--- src/rtl/pll_drp_pkg.sv ---
// Shared definitions for the PLLE2_ADV DRP reprogramming sequencer:
// FSM state encoding, error codes, DRP register addresses, preserve masks
// and the legal ranges of the divide/multiply values.
package pll_drp_pkg;

    typedef enum logic [3:0] {
        ST_IDLE      = 4'd0,
        ST_RD_REQ    = 4'd1,
        ST_RD_WAIT   = 4'd2,
        ST_WR_REQ    = 4'd3,
        ST_WR_WAIT   = 4'd4,
        ST_VFY_REQ   = 4'd5,
        ST_VFY_WAIT  = 4'd6,
        ST_RELEASE   = 4'd7,
        ST_LOCK_WAIT = 4'd8
    } state_t;

    typedef enum logic [1:0] {
        ERR_NONE         = 2'd0,
        ERR_DRDY_TIMEOUT = 2'd1,
        ERR_LOCK_TIMEOUT = 2'd2,
        ERR_INVALID      = 2'd3
    } err_code_t;

    // Which merge rule applies to the register currently being programmed.
    typedef enum logic [1:0] {
        KIND_REG1   = 2'd0,
        KIND_REG2   = 2'd1,
        KIND_DIVCLK = 2'd2
    } reg_kind_t;

    // Reg1 addresses of the output dividers; Reg2 is always Reg1 + 1.
    localparam logic [6:0] ADDR_CLKOUT0_R1 = 7'h08;
    localparam logic [6:0] ADDR_CLKOUT1_R1 = 7'h0A;
    localparam logic [6:0] ADDR_CLKOUT2_R1 = 7'h0C;
    localparam logic [6:0] ADDR_CLKOUT3_R1 = 7'h0E;
    localparam logic [6:0] ADDR_CLKOUT4_R1 = 7'h10;
    localparam logic [6:0] ADDR_CLKOUT5_R1 = 7'h06;
    localparam logic [6:0] ADDR_CLKFB_R1   = 7'h14;
    localparam logic [6:0] ADDR_CLKFB_R2   = 7'h15;
    localparam logic [6:0] ADDR_DIVCLK     = 7'h16;

    // Bits of the old register contents that must survive the rewrite.
    localparam logic [15:0] MASK_REG1   = 16'h1000;
    localparam logic [15:0] MASK_REG2   = 16'hFF00;
    localparam logic [15:0] MASK_DIVCLK = 16'hC000;

    // Legal value ranges.
    localparam logic [6:0] DIV_MIN    = 7'd1;
    localparam logic [6:0] DIV_MAX    = 7'd126;
    localparam logic [6:0] MULT_MIN   = 7'd2;
    localparam logic [6:0] MULT_MAX   = 7'd64;
    localparam logic [6:0] DIVCLK_MIN = 7'd1;
    localparam logic [6:0] DIVCLK_MAX = 7'd56;

    // Reg1 address of CLKOUTn.
    function automatic logic [6:0] clkout_reg1_addr(input int n);
        case (n)
            0:       return ADDR_CLKOUT0_R1;
            1:       return ADDR_CLKOUT1_R1;
            2:       return ADDR_CLKOUT2_R1;
            3:       return ADDR_CLKOUT3_R1;
            4:       return ADDR_CLKOUT4_R1;
            default: return ADDR_CLKOUT5_R1;
        endcase
    endfunction

endpackage

--- src/rtl/pll_drp_divcalc.sv ---
// Divide value to PLL counter fields: high = floor(d/2), low = d - high,
// edge = d odd, no_count = (d == 1). A divide of 1 is coded high = low = 1.
module pll_drp_divcalc (
    input  logic [6:0] div_val,
    output logic [5:0] high_cnt,
    output logic [5:0] low_cnt,
    output logic       edge_bit,
    output logic       no_count
);

    // Split the divide value into counter high/low times and flag bits.
    always_comb begin
        no_count = (div_val == 7'd1);
        edge_bit = div_val[0];
        if (no_count) begin
            high_cnt = 6'd1;
            low_cnt  = 6'd1;
        end else begin
            high_cnt = div_val[6:1];
            // d - floor(d/2) is ceil(d/2)
            low_cnt  = div_val[6:1] + {5'd0, div_val[0]};
        end
    end

endmodule

--- src/rtl/pll_drp_sequencer.sv ---
// DRP reconfiguration sequencer for one PLLE2_ADV: holds the PLL in reset,
// read-modify-writes every output divider, the feedback multiplier and the
// input divider, then releases reset and waits for LOCKED.
// Build option PLL_DRP_READBACK_EN adds a verify read after every write.
// DRP handshake: DEN (with DWE for writes) is a one-cycle pulse; the
// transaction completes on the first DRDY seen from the cycle after DEN,
// and DADDR/DI stay stable until that DRDY. DRDY elsewhere is ignored.
module pll_drp_sequencer
    import pll_drp_pkg::*;
#(
    parameter int NUM_OUT      = 6,
    parameter int DRDY_TIMEOUT = 64,
    parameter int LOCK_TIMEOUT = 4096
) (
    input  logic                 DCLK,
    input  logic                 RST_N,
    input  logic                 START,
    input  logic [7*NUM_OUT-1:0] CLKOUT_DIV,
    input  logic [6:0]           CLKFBOUT_MULT,
    input  logic [6:0]           DIVCLK_DIVIDE,
    output logic                 BUSY,
    output logic                 DONE,
    output logic                 ERROR,
    output logic [1:0]           ERR_CODE,
    output logic                 PLL_RST,
    output logic [6:0]           DADDR,
    output logic                 DEN,
    output logic                 DWE,
    output logic [15:0]          DI,
    input  logic [15:0]          DO,
    input  logic                 DRDY,
    input  logic                 LOCKED,
    output logic [3:0]           DBG_STATE
);

    localparam int NREG = 2 * NUM_OUT + 3;
    localparam int IW   = $clog2(NREG);
    localparam int TMAX = (LOCK_TIMEOUT > DRDY_TIMEOUT) ? LOCK_TIMEOUT : DRDY_TIMEOUT;
    localparam int CW   = $clog2(TMAX + 1);

    state_t               state_q, state_d;
    logic [7*NUM_OUT-1:0] div_q, div_d;
    logic [6:0]           mult_q, mult_d;
    logic [6:0]           divclk_q, divclk_d;
    logic [IW-1:0]        idx_q, idx_d;
    logic [CW-1:0]        cnt_q, cnt_d;
    logic [15:0]          old_q, old_d;
    logic                 done_q, done_d;
    logic                 err_q, err_d;
    err_code_t            code_q, code_d;

    logic                 inputs_ok;
    logic [6:0]           div_sel;
    logic [6:0]           addr_sel;
    reg_kind_t            kind_sel;
    logic [5:0]           high_cnt, low_cnt;
    logic                 edge_bit, no_count;
    logic [15:0]          merged;
    logic                 is_last;
    logic                 drdy_expired;
    logic                 lock_expired;
    logic                 drp_phase;

    assign is_last      = (idx_q == IW'(NREG - 1));
    assign drdy_expired = (cnt_q == CW'(DRDY_TIMEOUT - 1));
    assign lock_expired = (cnt_q == CW'(LOCK_TIMEOUT - 1));

    // Range check of the live request inputs, used when START is accepted.
    always_comb begin
        inputs_ok = 1'b1;
        for (int n = 0; n < NUM_OUT; n++) begin
            if (CLKOUT_DIV[7*n +: 7] < DIV_MIN || CLKOUT_DIV[7*n +: 7] > DIV_MAX)
                inputs_ok = 1'b0;
        end
        if (CLKFBOUT_MULT < MULT_MIN || CLKFBOUT_MULT > MULT_MAX)
            inputs_ok = 1'b0;
        if (DIVCLK_DIVIDE < DIVCLK_MIN || DIVCLK_DIVIDE > DIVCLK_MAX)
            inputs_ok = 1'b0;
    end

    // Map the register index onto address, divide value and merge rule.
    always_comb begin
        div_sel  = mult_q;
        addr_sel = ADDR_CLKFB_R1;
        kind_sel = KIND_REG1;
        for (int n = 0; n < NUM_OUT; n++) begin
            if (idx_q == IW'(2*n)) begin
                div_sel  = div_q[7*n +: 7];
                addr_sel = clkout_reg1_addr(n);
                kind_sel = KIND_REG1;
            end else if (idx_q == IW'(2*n + 1)) begin
                div_sel  = div_q[7*n +: 7];
                addr_sel = clkout_reg1_addr(n) + 7'd1;
                kind_sel = KIND_REG2;
            end
        end
        if (idx_q == IW'(2*NUM_OUT + 1)) begin
            div_sel  = mult_q;
            addr_sel = ADDR_CLKFB_R2;
            kind_sel = KIND_REG2;
        end else if (idx_q == IW'(2*NUM_OUT + 2)) begin
            div_sel  = divclk_q;
            addr_sel = ADDR_DIVCLK;
            kind_sel = KIND_DIVCLK;
        end
    end

    pll_drp_divcalc u_divcalc (
        .div_val  (div_sel),
        .high_cnt (high_cnt),
        .low_cnt  (low_cnt),
        .edge_bit (edge_bit),
        .no_count (no_count)
    );

    // Merge the new counter fields into the preserved bits of the old value.
    always_comb begin
        case (kind_sel)
            KIND_REG2:   merged = (old_q & MASK_REG2) | {8'h00, edge_bit, no_count, 6'h00};
            KIND_DIVCLK: merged = (old_q & MASK_DIVCLK) | {2'b00, edge_bit, no_count, high_cnt, low_cnt};
            default:     merged = (old_q & MASK_REG1) | {4'h0, high_cnt, low_cnt};
        endcase
    end

    // State and datapath registers with synchronous active-low reset.
    always_ff @(posedge DCLK) begin
        if (!RST_N) begin
            state_q  <= ST_IDLE;
            div_q    <= '0;
            mult_q   <= '0;
            divclk_q <= '0;
            idx_q    <= '0;
            cnt_q    <= '0;
            old_q    <= '0;
            done_q   <= 1'b0;
            err_q    <= 1'b0;
            code_q   <= ERR_NONE;
        end else begin
            state_q  <= state_d;
            div_q    <= div_d;
            mult_q   <= mult_d;
            divclk_q <= divclk_d;
            idx_q    <= idx_d;
            cnt_q    <= cnt_d;
            old_q    <= old_d;
            done_q   <= done_d;
            err_q    <= err_d;
            code_q   <= code_d;
        end
    end

    // Next-state logic of the sequencing FSM.
    always_comb begin
        state_d = state_q;
        case (state_q)
            ST_IDLE:    if (START && inputs_ok) state_d = ST_RD_REQ;
            ST_RD_REQ:  state_d = ST_RD_WAIT;
            ST_RD_WAIT: begin
                if (DRDY)              state_d = ST_WR_REQ;
                else if (drdy_expired) state_d = ST_IDLE;
            end
            ST_WR_REQ:  state_d = ST_WR_WAIT;
            ST_WR_WAIT: begin
                if (DRDY) begin
`ifdef PLL_DRP_READBACK_EN
                    state_d = ST_VFY_REQ;
`else
                    state_d = is_last ? ST_RELEASE : ST_RD_REQ;
`endif
                end else if (drdy_expired) begin
                    state_d = ST_IDLE;
                end
            end
`ifdef PLL_DRP_READBACK_EN
            ST_VFY_REQ:  state_d = ST_VFY_WAIT;
            ST_VFY_WAIT: begin
                if (DRDY)              state_d = (DO == merged) ? (is_last ? ST_RELEASE : ST_RD_REQ) : ST_IDLE;
                else if (drdy_expired) state_d = ST_IDLE;
            end
`endif
            ST_RELEASE:   state_d = ST_LOCK_WAIT;
            ST_LOCK_WAIT: if (LOCKED || lock_expired) state_d = ST_IDLE;
            default:      state_d = ST_IDLE;
        endcase
    end

    // Datapath updates: request latch, timeout counter, capture and status.
    always_comb begin
        div_d    = div_q;
        mult_d   = mult_q;
        divclk_d = divclk_q;
        idx_d    = idx_q;
        cnt_d    = cnt_q;
        old_d    = old_q;
        done_d   = 1'b0;
        err_d    = err_q;
        code_d   = code_q;
        case (state_q)
            ST_IDLE: begin
                if (START) begin
                    div_d    = CLKOUT_DIV;
                    mult_d   = CLKFBOUT_MULT;
                    divclk_d = DIVCLK_DIVIDE;
                    idx_d    = '0;
                    err_d    = !inputs_ok;
                    code_d   = inputs_ok ? ERR_NONE : ERR_INVALID;
                end
            end
            ST_RD_REQ, ST_WR_REQ, ST_VFY_REQ, ST_RELEASE: cnt_d = CW'(1);
            ST_RD_WAIT: begin
                cnt_d = cnt_q + CW'(1);
                if (DRDY) begin
                    old_d = DO;
                end else if (drdy_expired) begin
                    err_d  = 1'b1;
                    code_d = ERR_DRDY_TIMEOUT;
                end
            end
            ST_WR_WAIT: begin
                cnt_d = cnt_q + CW'(1);
                if (DRDY) begin
`ifndef PLL_DRP_READBACK_EN
                    idx_d = idx_q + IW'(1);
`endif
                end else if (drdy_expired) begin
                    err_d  = 1'b1;
                    code_d = ERR_DRDY_TIMEOUT;
                end
            end
`ifdef PLL_DRP_READBACK_EN
            ST_VFY_WAIT: begin
                cnt_d = cnt_q + CW'(1);
                if (DRDY) begin
                    if (DO == merged) begin
                        idx_d = idx_q + IW'(1);
                    end else begin
                        err_d  = 1'b1;
                        code_d = ERR_INVALID;
                    end
                end else if (drdy_expired) begin
                    err_d  = 1'b1;
                    code_d = ERR_DRDY_TIMEOUT;
                end
            end
`endif
            ST_LOCK_WAIT: begin
                cnt_d = cnt_q + CW'(1);
                if (LOCKED) begin
                    done_d = 1'b1;
                end else if (lock_expired) begin
                    err_d  = 1'b1;
                    code_d = ERR_LOCK_TIMEOUT;
                end
            end
            default: ;
        endcase
    end

    // Moore outputs decoded from the current state and status flops.
    always_comb begin
        drp_phase = (state_q == ST_RD_REQ) || (state_q == ST_RD_WAIT) ||
                    (state_q == ST_WR_REQ) || (state_q == ST_WR_WAIT) ||
                    (state_q == ST_VFY_REQ) || (state_q == ST_VFY_WAIT);
        BUSY      = (state_q != ST_IDLE);
        PLL_RST   = drp_phase;
        DEN       = (state_q == ST_RD_REQ) || (state_q == ST_WR_REQ) || (state_q == ST_VFY_REQ);
        DWE       = (state_q == ST_WR_REQ);
        DADDR     = drp_phase ? addr_sel : 7'h00;
        DI        = ((state_q == ST_WR_REQ) || (state_q == ST_WR_WAIT)) ? merged : 16'h0000;
        DONE      = done_q;
        ERROR     = err_q;
        ERR_CODE  = code_q;
        DBG_STATE = state_q;
    end

endmodule

--- config.mk ---
export PLATFORM = ihp-sg13g2
export DESIGN_NAME = pll_drp_sequencer
export DESIGN_NICKNAME = d
export VERILOG_FILES = /design/src/rtl/pll_drp_pkg.sv /design/src/rtl/pll_drp_divcalc.sv /design/src/rtl/pll_drp_sequencer.sv
export SDC_FILE = /design/constraint.sdc
export NUM_CORES = 1
export LEC_CHECK = 0
export BUFFER_PORTS_ARGS = -buffer_cell sg13g2_buf_2
export CAP_MARGIN = 25
export CORE_AREA = 20 20 175 178
export CTS_CLUSTER_DIAMETER = 30
export DETAILED_ROUTE_END_ITERATION = 10
export DIE_AREA = 0 0 195 198
export GPL_ROUTABILITY_DRIVEN = 0
export SLEW_MARGIN = 10
export SYNTH_ARGS = -nofsm -noshare
export SYNTH_HDL_FRONTEND = slang
export SYNTH_SLANG_ARGS = --single-unit
--- constraint.sdc ---
create_clock -name DCLK -period 3 [get_ports DCLK]
set_input_delay 0.6 -clock DCLK [delete_from_list [all_inputs] [get_ports DCLK]]
set_output_delay 0.6 -clock DCLK [all_outputs]
set_load 0.02 [all_outputs]
# ---- Word-level counts from Yosys, hierarchy flattened
# Cells that the tools add are included.
dict set report classes {
  n_addsub 3
  bitwise_logic 3
  reduce_logical 34
  muxes 80
  order_cmp 16
  eq_ne 34
}
# op count
set ops {}
lappend ops {{$mux W7} 27}
lappend ops {{$gt A7 B7 Y1 const B} 7}
lappend ops {{$lt A7 B1 Y1 const B} 7}
lappend ops {{$mux W2} 18}
lappend ops {{$eq A4 B3 Y1 const B} 8}
lappend ops {{$pmux W16 S2} 1}
lappend ops {{$eq A4 B4 Y1 const B} 7}
lappend ops {{$mux W4} 7}
lappend ops {{$pmux W4 S7} 1}
lappend ops {{$pmux W13 S2} 1}
lappend ops {{$logic_or A1 B1 Y1} 17}
lappend ops {{$eq A4 B2 Y1 const B} 4}
lappend ops {{$mux W1} 16}
lappend ops {{$mux W16} 1}
lappend ops {{$or A16 B14 Y16} 1}
lappend ops {{$or A16 B8 Y16} 1}
lappend ops {{$ne A2 B2 Y1 const B} 7}
lappend ops {{$add A13 B1 Y13 const B} 1}
lappend ops {{$eq A13 B12 Y1 const B} 1}
lappend ops {{$eq A13 B6 Y1 const B} 1}
lappend ops {{$or A13 B12 Y13} 1}
lappend ops {{$mux W6} 2}
lappend ops {{$mux W5} 2}
lappend ops {{$eq A4 B1 Y1 const B} 2}
lappend ops {{24 further kinds} 29}
dict set report totals {
  register_bits 97
  wordCells 180
  out_inout_bits 35
  in_bits 77
}

# ---- Longest topological paths before layout
# Gate-level depths: netlist of run 1.
dict set report logic_depth {
  ltp_word 20
  ltp_mapped 11
}

# ---- By module
# Synthesis of run 1 repeated with hierarchy kept, for this count alone.
dict set report unflattened {
  hier_cells 655
  area_unflattened_um2 9623.1
}
# module cells_per_inst area_each_um2 n_inst
set by_module_without_submodules {}
lappend by_module_without_submodules {pll_drp_sequencer 634 9405.4 1}
lappend by_module_without_submodules {pll_drp_divcalc 21 217.7 1}

# ---- Worst setup path before layout of run 1
# No wires, ideal clock.
dict set report synth_timing {
  kind {register to output}
  start {register idx_q[1]}
  end {output DI[4]}
  stages_incl_launch_ff 11
  arrival_ps 1304
  required_time_ps 2400
  slack_ps 1096
  path_cell_list {dfrbpq_1 -> buf_8 -> buf_8 -> mux2_1 -> o21ai_1 -> a221oi_1 -> and3_1 -> and4_1 -> buf_2 -> xnor2_1 -> nor2_1}
}
dict set report synth_via {
  elab_chain_cells 20
}
# element line
set synth_lines {}
lappend synth_lines {{start, declared} pll_drp_sequencer.sv:45} ;# logic [IW-1:0] idx_q, idx_d;
lappend synth_lines {{start signal, assigned} pll_drp_sequencer.sv:143} ;# idx_q <= idx_d;
lappend synth_lines {{$eq A4 B1 Y1} pll_drp_sequencer.sv:91} ;# end else if (idx_q == IW'(2*n + 1)) begin
lappend synth_lines {{$mux W7} pll_drp_sequencer.sv:91}
lappend synth_lines {{$mux W7} pll_drp_sequencer.sv:87} ;# if (idx_q == IW'(2*n)) begin
lappend synth_lines {{$mux W7} pll_drp_sequencer.sv:91}
lappend synth_lines {{$mux W7} pll_drp_sequencer.sv:87}
lappend synth_lines {{$mux W7} pll_drp_sequencer.sv:91}
lappend synth_lines {{$mux W7} pll_drp_sequencer.sv:87}
lappend synth_lines {{$mux W7} pll_drp_sequencer.sv:91}
lappend synth_lines {{(+4 left out)} n/a}
lappend synth_lines {{$mux W7} pll_drp_sequencer.sv:87}
lappend synth_lines {{$mux W7} pll_drp_sequencer.sv:101} ;# end else if (idx_q == IW'(2*NUM_OUT + 2)) begin
lappend synth_lines {{$mux W7} pll_drp_sequencer.sv:97} ;# if (idx_q == IW'(2*NUM_OUT + 1)) begin
lappend synth_lines {{$add A6 B1 Y6 / $eq A7 B1 Y1 (equally long branches)} {pll_drp_divcalc.sv:21, pll_drp_divcalc.sv:13}}
lappend synth_lines {{$mux W6} pll_drp_divcalc.sv:15} ;# if (no_count) begin
lappend synth_lines {{$or A13 B12 Y13 / $or A16 B14 Y16 (equally long branches)} {pll_drp_sequencer.sv:121, pll_drp_sequencer.sv:120}}
lappend synth_lines {{$pmux W16 S2 *} pll_drp_sequencer.sv:118} ;# case (kind_sel)
lappend synth_lines {{$mux W16 *} pll_drp_sequencer.sv:269} ;# DI = ((state_q == ST_WR_REQ) || (state_q == ST_WR_WAIT)) ? merged : 16'h0000;
lappend synth_lines {{end, declared} pll_drp_sequencer.sv:29} ;# output logic [15:0] DI,
# Mark *: on every way between the ends. The rest lies on a longest branch, timed or not.

# ---- Worst setup path in the final report of run 1
dict set report layout_timing {
  start {register idx_q[2]}
  end {output DI[5]}
}
# The elaborated chain is that of the path after synthesis.

==> qor.yml, run 1 <==
register_area_um2: 4360
skew_ns: 0.00669
seqPwrFrac: 0.550
drtIter0Drc: 254
cp.arrival_ns: 2.01
worstMarginPinSlew_ns: 0.621
ys_seq_area_frac: 0.441
reg2reg_setup_slack_ns: 1.12
cts_hold_buffers: 0
vdd_drop_max_uv: 6950
io_pins: 112
rr_worst_depth: 10
power_frac_comb: 0.071
final-setup-viol-count: 0
synth_cell_types: 33
final_max_slew_viol_count: 0
critPathLaunchType: "register"
root_buffer: "buf_8"
p_sw_frac: 0.167
rows: 41
hp-class: "register to register"
internal-power_mw: 2.56
port_buffers: 101
clkTransAtPathRegs_ns: 0.03
reg2reg_from: "DBG_STATE[1]$_SDFFE_PN0P_"
grt_pass1_wl_mm: 33.8
multi_input_area_um2: 4900
drv_fanout: 1
synth_seq_cells: 89
vias: 5132
p_sw_mw: 0.513
postCtsSetupBuffers: 0
grt_remaining_overflow: 0
antenna_found_initial: 0
min_from: "div_q[30]$_SDFFE_PN0P_"
cp.required_ns: 2.40
drive_gt1_frac: 0.139
layout_commonest_cell: "buf_2"
clockBufferDepth: 2
path_class: "register to output pin"
grtUsageTotal: 0.0757
antenna_left: 0
ys_warn_count: 1
violations: "max-fanout violations"
finalInstanceArea_um2: 12100
power_density_nw_per_um2: 253
relSlewSlack: 0.752
place_area_um2: 11300
cap_viol_max_count: 0
nWellTaps: 0
hpwl_mm: 18.0
cts_sinks: 89
power.share.clock: 0.380
fmax_mhz: 383
die-width_um: 195
firstDrtPassIters: 5
synthFlopType: "dfrbpq_1"
rsz0062_at_grt: "no"
synthesis.area_um2: 9880
cts_tree: "built"
cts_buffers: 17
syn_area_per_cell_um2: 14.9
path_max_fanout: 8
drc_errors: 0
fin_crit_ns: 2.61
syn2layout_area_growth_pct: 22.8
final_util: 0.507
worstSetupEndpoint: "DI[5]"
critPathLaunch: "idx_q[2]$_SDFFE_PN0P_"
status: "finished with violations"
p_total_mw: 3.07
fin_tns_setup_ns: 0
cts_resized: 0
period_share: 0.869
crit_path_end_kind: "output pin"
p_leak_nw: 793
dieHeight_um: 198
nets: 949
start_util: 0.412
fillers: 1423
wl_mm: 21.8
die-area_um2: 38600
antennaDiodeCount: 0
routed_via_density: 5.85
synth_cells: 662
grt_max_degree: 17
final_cell_mix: "buf_2 (102), dfrbpq_1 (89), tiehi (89)"
r2r-end: "div_q[32]$_SDFFE_PN0P_"
wl_per_cell_um: 24.9
core-area_um2: 24000
clk_latency_ns: 0.30
htreeDepth: 4
finalHoldViolCount: 0
grt_pass1_vias: 5205
[worst max-delay path, cell delays in order, from the launching register on]
cell,delay [ns]
dfrbpq_1,0.24
buf_1,0.18
nor2b_2,0.23
a221oi_1,0.12
a221oi_1,0.27
and3_1,0.18
and4_1,0.21
a21oi_1,0.08
nand2b_1,0.09
buf_2,0.11
[cell usage after synthesis (6+ instances only)]
master / instances / area (um^2)
nor2b_1: 14 / 127
and4_1: 6 / 87.1
a22oi_1: 16 / 174
inv_1: 19 / 103
nand3_1: 78 / 708
and3_1: 6 / 76.2
xor2_1: 9 / 131
nor3_1: 16 / 145
a21oi_1: 80 / 726
nand4_1: 12 / 131
dfrbpq_1: 89 / 4360
nor4_1: 11 / 120
nand2b_1: 15 / 136
and2_1: 24 / 218
buf_1: 42 / 305
nor2_1: 35 / 254
o21ai_1: 22 / 200
nand2_1: 87 / 631
mux2_1: 28 / 508
xnor2_1: 11 / 160
[worst min-delay path by stage]
stage,slack (ns),cells past startpoint,endpoint
2_1_floorplan,0.28,2,mult_q[5]$_SDFFE_PN0P_
3_3_place_gp,0.28,2,div_q[41]$_SDFFE_PN0P_
3_5_place_dp,0.29,2,mult_q[5]$_SDFFE_PN0P_
4_1_cts,0.30,2,mult_q[5]$_SDFFE_PN0P_
5_1_grt,0.32,2,div_q[1]$_SDFFE_PN0P_
6_report,0.30,2,div_q[30]$_SDFFE_PN0P_
[metrics by stage]
stage	setup slack, ns	hold WS, ns	cells
floorplan	1.10	0.276	751
global placement	0.732	0.284	853
detailed placement	0.703	0.292	853
CTS	0.376	0.300	877
global route	0.230	0.316	877
finish	0.392	0.298	877
[layout make-up]
cell class | instances | area share
Inverter | 19 | 0.00852
Clock buffer | 17 | 0.0618
Timing Repair Buffer | 157 | 0.109
Sequential cell | 89 | 0.359
Clock inverter | 7 | 0.00314
Multi-Input combinational cell | 497 | 0.404
Tie cell | 91 | 0.0544
[power groups by stage]
stage	Sequential (mW)	Combinational [mW]	Clock, mW
CTS	1.69	0.215	1.19
finish	1.69	0.217	1.17
detailed placement	1.70	0.214	0
floorplan	1.70	0.127	0
global route	1.69	0.243	1.23
global placement	1.70	0.210	0
[cells by family after synthesis]
group                     after synthesis  synth area share
DFF                                    89             0.441
muxes                                  29            0.0553
xor gates and xnor gates               20            0.0294
buffers and inverters                  74            0.0614
AOI/OAI and AO/OA                     127             0.124
and+or+nand+nor                       321             0.287
other                                   2           0.00147
[per-layer routing]
| metal | part of all wire | GRT usage | vias up | wire length (um) |
|---|---|---|---|---|
| Metal1 | - | - | 2706 | - |
| Metal2 | 0.54 | 0.196 | 2317 | 11800 |
| Metal3 | 0.43 | 0.117 | 109 | 9450 |
| Metal4 | 0.026 | 0 | 0 | 560 |
| Metal5 | 0 | 0 | - | 0 |
[registers in the layout (all words and copies together) (netlist names)]
register   count
DBG_STATE      4
DONE           1
ERROR          1
ERR_CODE       2
cnt_q         13
div_q         42
divclk_q       7
idx_q          4
mult_q         7
old_q          8
No activity file was read; power rests on OpenSTA's default activity.
==> run 2, diff against run 1 <==
==> constraint.sdc (replaced) <==
create_clock -name DCLK -period 3 [get_ports DCLK]
set_input_delay 0.15 -clock DCLK [delete_from_list [all_inputs] [get_ports DCLK]]
set_output_delay 0.15 -clock DCLK [all_outputs]
set_load 0.02 [all_outputs]
==> run 2 against run 1 <==
Against the previous run:
- the run still ends with max-fanout violations unresolved
- routed wire length grew 0.75%
- first-iteration DRC count grew 23%
- hold slack lost 0.27 ns
- fmax grew 13%
- combinational power is essentially flat
- power grew 0.25%
- register-to-register slack gained 0.22 ns
- non-clock buffer count shrank 1
- sequential share of layout area is essentially flat
- setup slack gained 0.31 ns
- global-route usage shrank 0.058 points
- critical path depth grew 1
- largest cell class unchanged
- largest power group unchanged
==> qor.yml, run 2 (synthesized netlist as in run 1, its figures left out) <==
fin_crit_ns: 2.30
fillers: 1413
hold_depth: 2
path_max_fanout: 8
grt_remaining_overflow: 0
vdd_drop_max_uv: 6390
drtIter0Drc: 313
fin_tns_setup_ns: 0
cts_buffers: 17
dp.cells: 852
core-area_um2: 24000
vias: 5248
violations: "max-fanout violations"
routed_via_density: 5.99
status: "finished with violations"
postCtsSetupBuffers: 0
period_share: 0.767
nets: 948
cap_viol_max_count: 0
root_buffer: "buf_8"
stdcell_count: 876
wl_per_cell_um: 25.1
antennaDiodeCount: 0
rows: 41
layout_commonest_cell: "buf_2"
p_leak_nw: 797
finalHoldViolCount: 0
io_pins: 112
skew_ns: 0.00455
drc_errors: 0
critPathLaunch: "idx_q[2]$_SDFFE_PN0P_"
wl_metal4_um: 821
cts_tree: "built"
hpwl_mm: 18.2
hp-class: "primary input to register"
port_buffers: 101
drive_gt1_frac: 0.138
grt_pass1_vias: 5321
antenna_found_initial: 0
grtUsageTotal: 0.0751
clk_latency_ns: 0.29
cp.required_ns: 2.85
reg2reg_from: "DBG_STATE[3]$_SDFFE_PN0P_"
relSlewSlack: 0.768
cp.arrival_ns: 2.15
final_max_slew_viol_count: 0
clockBufferDepth: 2
syn2layout_area_growth_pct: 22.7
min_from: "LOCKED"
crit_path_end_kind: "output pin"
dr_wl_metal3_mm: 9.54
final-setup-viol-count: 0
final_cell_mix: "buf_2 (101), dfrbpq_1 (89), tiehi (89)"
drv_fanout: 1
cts_hold_buffers: 0
clkTransAtPathRegs_ns: 0.03
fmax_mhz: 435
firstDrtPassIters: 5
cts_sinks: 89
worstMarginPinSlew_ns: 0.583
grt_max_degree: 17
hold_ws_ns: 0.0318
rsz0062_at_grt: "no"
largest_register: "div_q"
path_class: "register to output pin"
die-area_um2: 38600
rr_worst_depth: 8
finalInstanceArea_um2: 12100
power_density_nw_per_um2: 254
critPathLaunchType: "register"
htreeDepth: 4
nWellTaps: 0
dieHeight_um: 198
reg_top3: "div_q (42), cnt_q (13), old_q (8)"
largest_reg_flops: 42
start_util: 0.412
wl_metal2_mm: 11.6
die-width_um: 195
antenna_left: 0
cts_resized: 0
wl_mm: 22.0
place_area_um2: 11300
grt_pass1_wl_mm: 33.6
run 2: changes by cell type in the layout (fill, tap and decap cells not counted), sizes merged:
cell  previous run  this run
buf            174       173
run 2: worst max-delay path: stages, from the launching register on:
cell and delay, ns:
dfrbpq_1 0.21, buf_1 0.16, buf_1 0.20, nor2b_2 0.23, a221oi_1 0.11, a221oi_1 0.27
and3_1 0.18, and4_1 0.21, a21oi_1 0.09, nand2b_1 0.10, buf_2 0.10
run 2: metrics by stage:
step,utilization,power [mW],worst slack (ns)
finish,0.506,3.08,0.700
global route,0.506,3.16,0.537
CTS,0.506,3.10,0.671
detailed placement,0.473,1.92,1.02
global placement,0.473,1.91,1.07
floorplan,-,1.82,1.55
run 2: path summary, 6_finish.rpt:
kind,end,slack (ns)
max,DI[5],0.70
min,DONE$_SDFF_PN0_,0.03
max reg2reg,mult_q[0]$_SDFFE_PN0P_,1.34
min reg2reg,div_q[12]$_SDFFE_PN0P_,0.30
run 2: routing by layer:
metal,vias to the layer above,track usage,part of all wire
Metal2,2392,0.193,0.53
Metal5,-,0,0
Metal4,0,0.000233,0.037
Metal3,155,0.117,0.43
Metal1,2701,-,-
run 2: report_power, final:
| part | switching (mW) | total (mW) | internal (mW) |
|---|---|---|---|
| clock | 0.370 | 1.17 | 0.804 |
| sequential | 0.0194 | 1.69 | 1.67 |
| combinational | 0.132 | 0.217 | 0.0847 |
run 2: layout make-up:
cell class	instances	area [um^2]	share of cell area
timing repair buffer	156	1320	0.109
multi-input combinational	497	4900	0.404
clock buffer	17	749	0.0618
tie	91	660	0.0545
inverter	19	103	0.00853
clock inverter	7	38.1	0.00314
sequential	89	4360	0.360
==> run 3, diff against run 2 <==
PLACE_DENSITY = 0.65   (was default)
clock period = 2.1 ns   (was 3 ns; I/O delays follow)
==> run 3 against run 2 <==
Against the previous run:
- the run still ends with max-fanout violations unresolved
- cell area up 4.5%
- first-iteration DRC count up 14%
- register-to-register slack worse by 0.81 ns
- hold slack worse by 0.019 ns
- critical path depth down 1
- clock skew about the same
- sequential cell count unchanged
- clock-buffer cell count unchanged
- setup slack worse by 0.60 ns
- non-clock buffer count up 35
- largest power group unchanged
==> qor.yml, run 3 (synthesized netlist as in run 1, its figures left out) <==
grt_max_degree: 17
rr_worst_depth: 7
rsz0062_at_grt: "yes"
nets: 983
fillers: 1400
path_class: "register to output pin"
wl_mm: 22.8
clk_latency_ns: 0.29
layout_commonest_cell: "buf_2"
grt_pass1_wl_mm: 35.1
clockBufferDepth: 2
period_share: 0.951
firstDrtPassIters: 4
fin_crit_ns: 2.00
multi_input_area_um2: 4920
cap_viol_max_count: 0
hpwl_mm: 18.6
drtIter0Drc: 357
finalHoldViolCount: 0
routed_via_density: 5.81
vdd_drop_max_uv: 7400
vias: 5295
io_pins: 112
clkTransAtPathRegs_ns: 0.03
final_cell_mix: "buf_2 (101), dfrbpq_1 (89), tiehi (89)"
port_buffers: 101
drive_gt1_frac: 0.141
antennaDiodeCount: 0
cp.arrival_ns: 1.89
largest_register: "div_q"
wl_per_cell_um: 25.1
largest_reg_flops: 42
slowest_stage: "dfrbpq_1"
p_leak_nw: 771
cp.required_ns: 2.00
grt_pass1_vias: 5369
power_density_nw_per_um2: 350
antenna_left: 0
start_util: 0.412
skew_ns: 0.00424
cts_tree: "built"
reg_top3: "div_q (42), cnt_q (13), old_q (8)"
final_max_slew_viol_count: 0
hold_depth: 3
drc_errors: 0
dieHeight_um: 198
cp_num_buf_inv: 3
fmax_mhz: 501
syn2layout_area_growth_pct: 28.3
final-setup-viol-count: 0
antenna_found_initial: 0
status: "finished with violations"
core-area_um2: 24000
worstMarginPinSlew_ns: 0.534
grtUsageTotal: 0.0788
final_util: 0.529
rows: 41
violations: "max-fanout violations"
cp_top_family: "multiplexers"
die-width_um: 195
hp-class: "primary input to register"
worstPathCellList: "buf_1, buf_1, mux2_1, mux4_1, mux2_1, and4_2, a21oi_1, nand2b_1, buf_2"
path_max_fanout: 6
drv_fanout: 1
nWellTaps: 0
register_area_um2: 4360
cp.depth: 9
grt_remaining_overflow: 0
htreeDepth: 4
root_buffer: "buf_8"
fin_tns_setup_ns: 0
cts_sinks: 89
cts_buffers: 17
die-area_um2: 38600
relSlewSlack: 0.787
crit_path_end_kind: "output pin"
critPathLaunchType: "register"
cp_slowest_stage_delay_ns: 0.22
## run 3: area by class of cell
| cell class | count | area share |
|---|---|---|
| Multi-Input combinational cell | 497 | 0.388 |
| Sequential cell | 89 | 0.344 |
| Timing Repair Buffer | 191 | 0.145 |
| Clock buffer | 17 | 0.0591 |
| Tie cell | 91 | 0.0521 |
| Inverter | 19 | 0.00816 |
| Clock inverter | 7 | 0.00301 |
## run 3: report_power, final
group          switching, mW  internal, mW  total, mW
logic                  0.195         0.150      0.346
clock network          0.519          1.15       1.67
registers             0.0299          2.38       2.41
total                  0.744          3.68       4.43
## run 3: tightest hold or removal path: stages
cell and delay, ns:
buf_2 0.07, nand3_1 0.04, a21oi_1 0.05
## run 3: timing repair
item | CTS | global route
setup buffers | 0 | 3
endpoints found under the setup margin | 0 | 5
endpoints found under the hold margin | 25 | 3
hold buffers | 25 | 3
resized for setup | 0 | 7
## run 3: path summary, 6_finish.rpt
path / startpoint / endpoint / slack [ns]
setup / recovery: idx_q[1]$_SDFFE_PN0P_ / DI[5] / 0.10
hold / removal: CLKOUT_DIV[34] / div_q[34]$_SDFFE_PN0P_ / 0.01
setup reg to reg: DBG_STATE[3]$_SDFFE_PN0P_ / div_q[40]$_SDFFE_PN0P_ / 0.53
hold reg to reg: div_q[41]$_SDFFE_PN0P_ / div_q[41]$_SDFFE_PN0P_ / 0.30
## run 3: through the flow
stage | area, um^2 | std cells | setup slack, ns | hold WS, ns | power [mW]
finish | 12700 | 911 | 0.104 | 0.0128 | 4.43
CTS | 12600 | 905 | 0.0134 | 0.0000315 | 4.44
global placement | 11400 | 856 | 0.413 | 0.284 | 2.73
detailed placement | 11400 | 856 | 0.340 | 0.291 | 2.74
global route | 12700 | 911 | -0.00848 | 0.00280 | 4.56
floorplan | 10500 | 751 | 0.691 | 0.195 | 2.61
## run 3: routing by layer
metal   routed length [um]  part of all wire  vias to the layer above  global-route usage
Metal4                 699             0.031                        2             0.00128
Metal1                   -                 -                     2771                   -
Metal5                  19           0.00083                        -                   0
Metal3                9630              0.42                      138               0.118
Metal2               12500              0.55                     2384               0.206
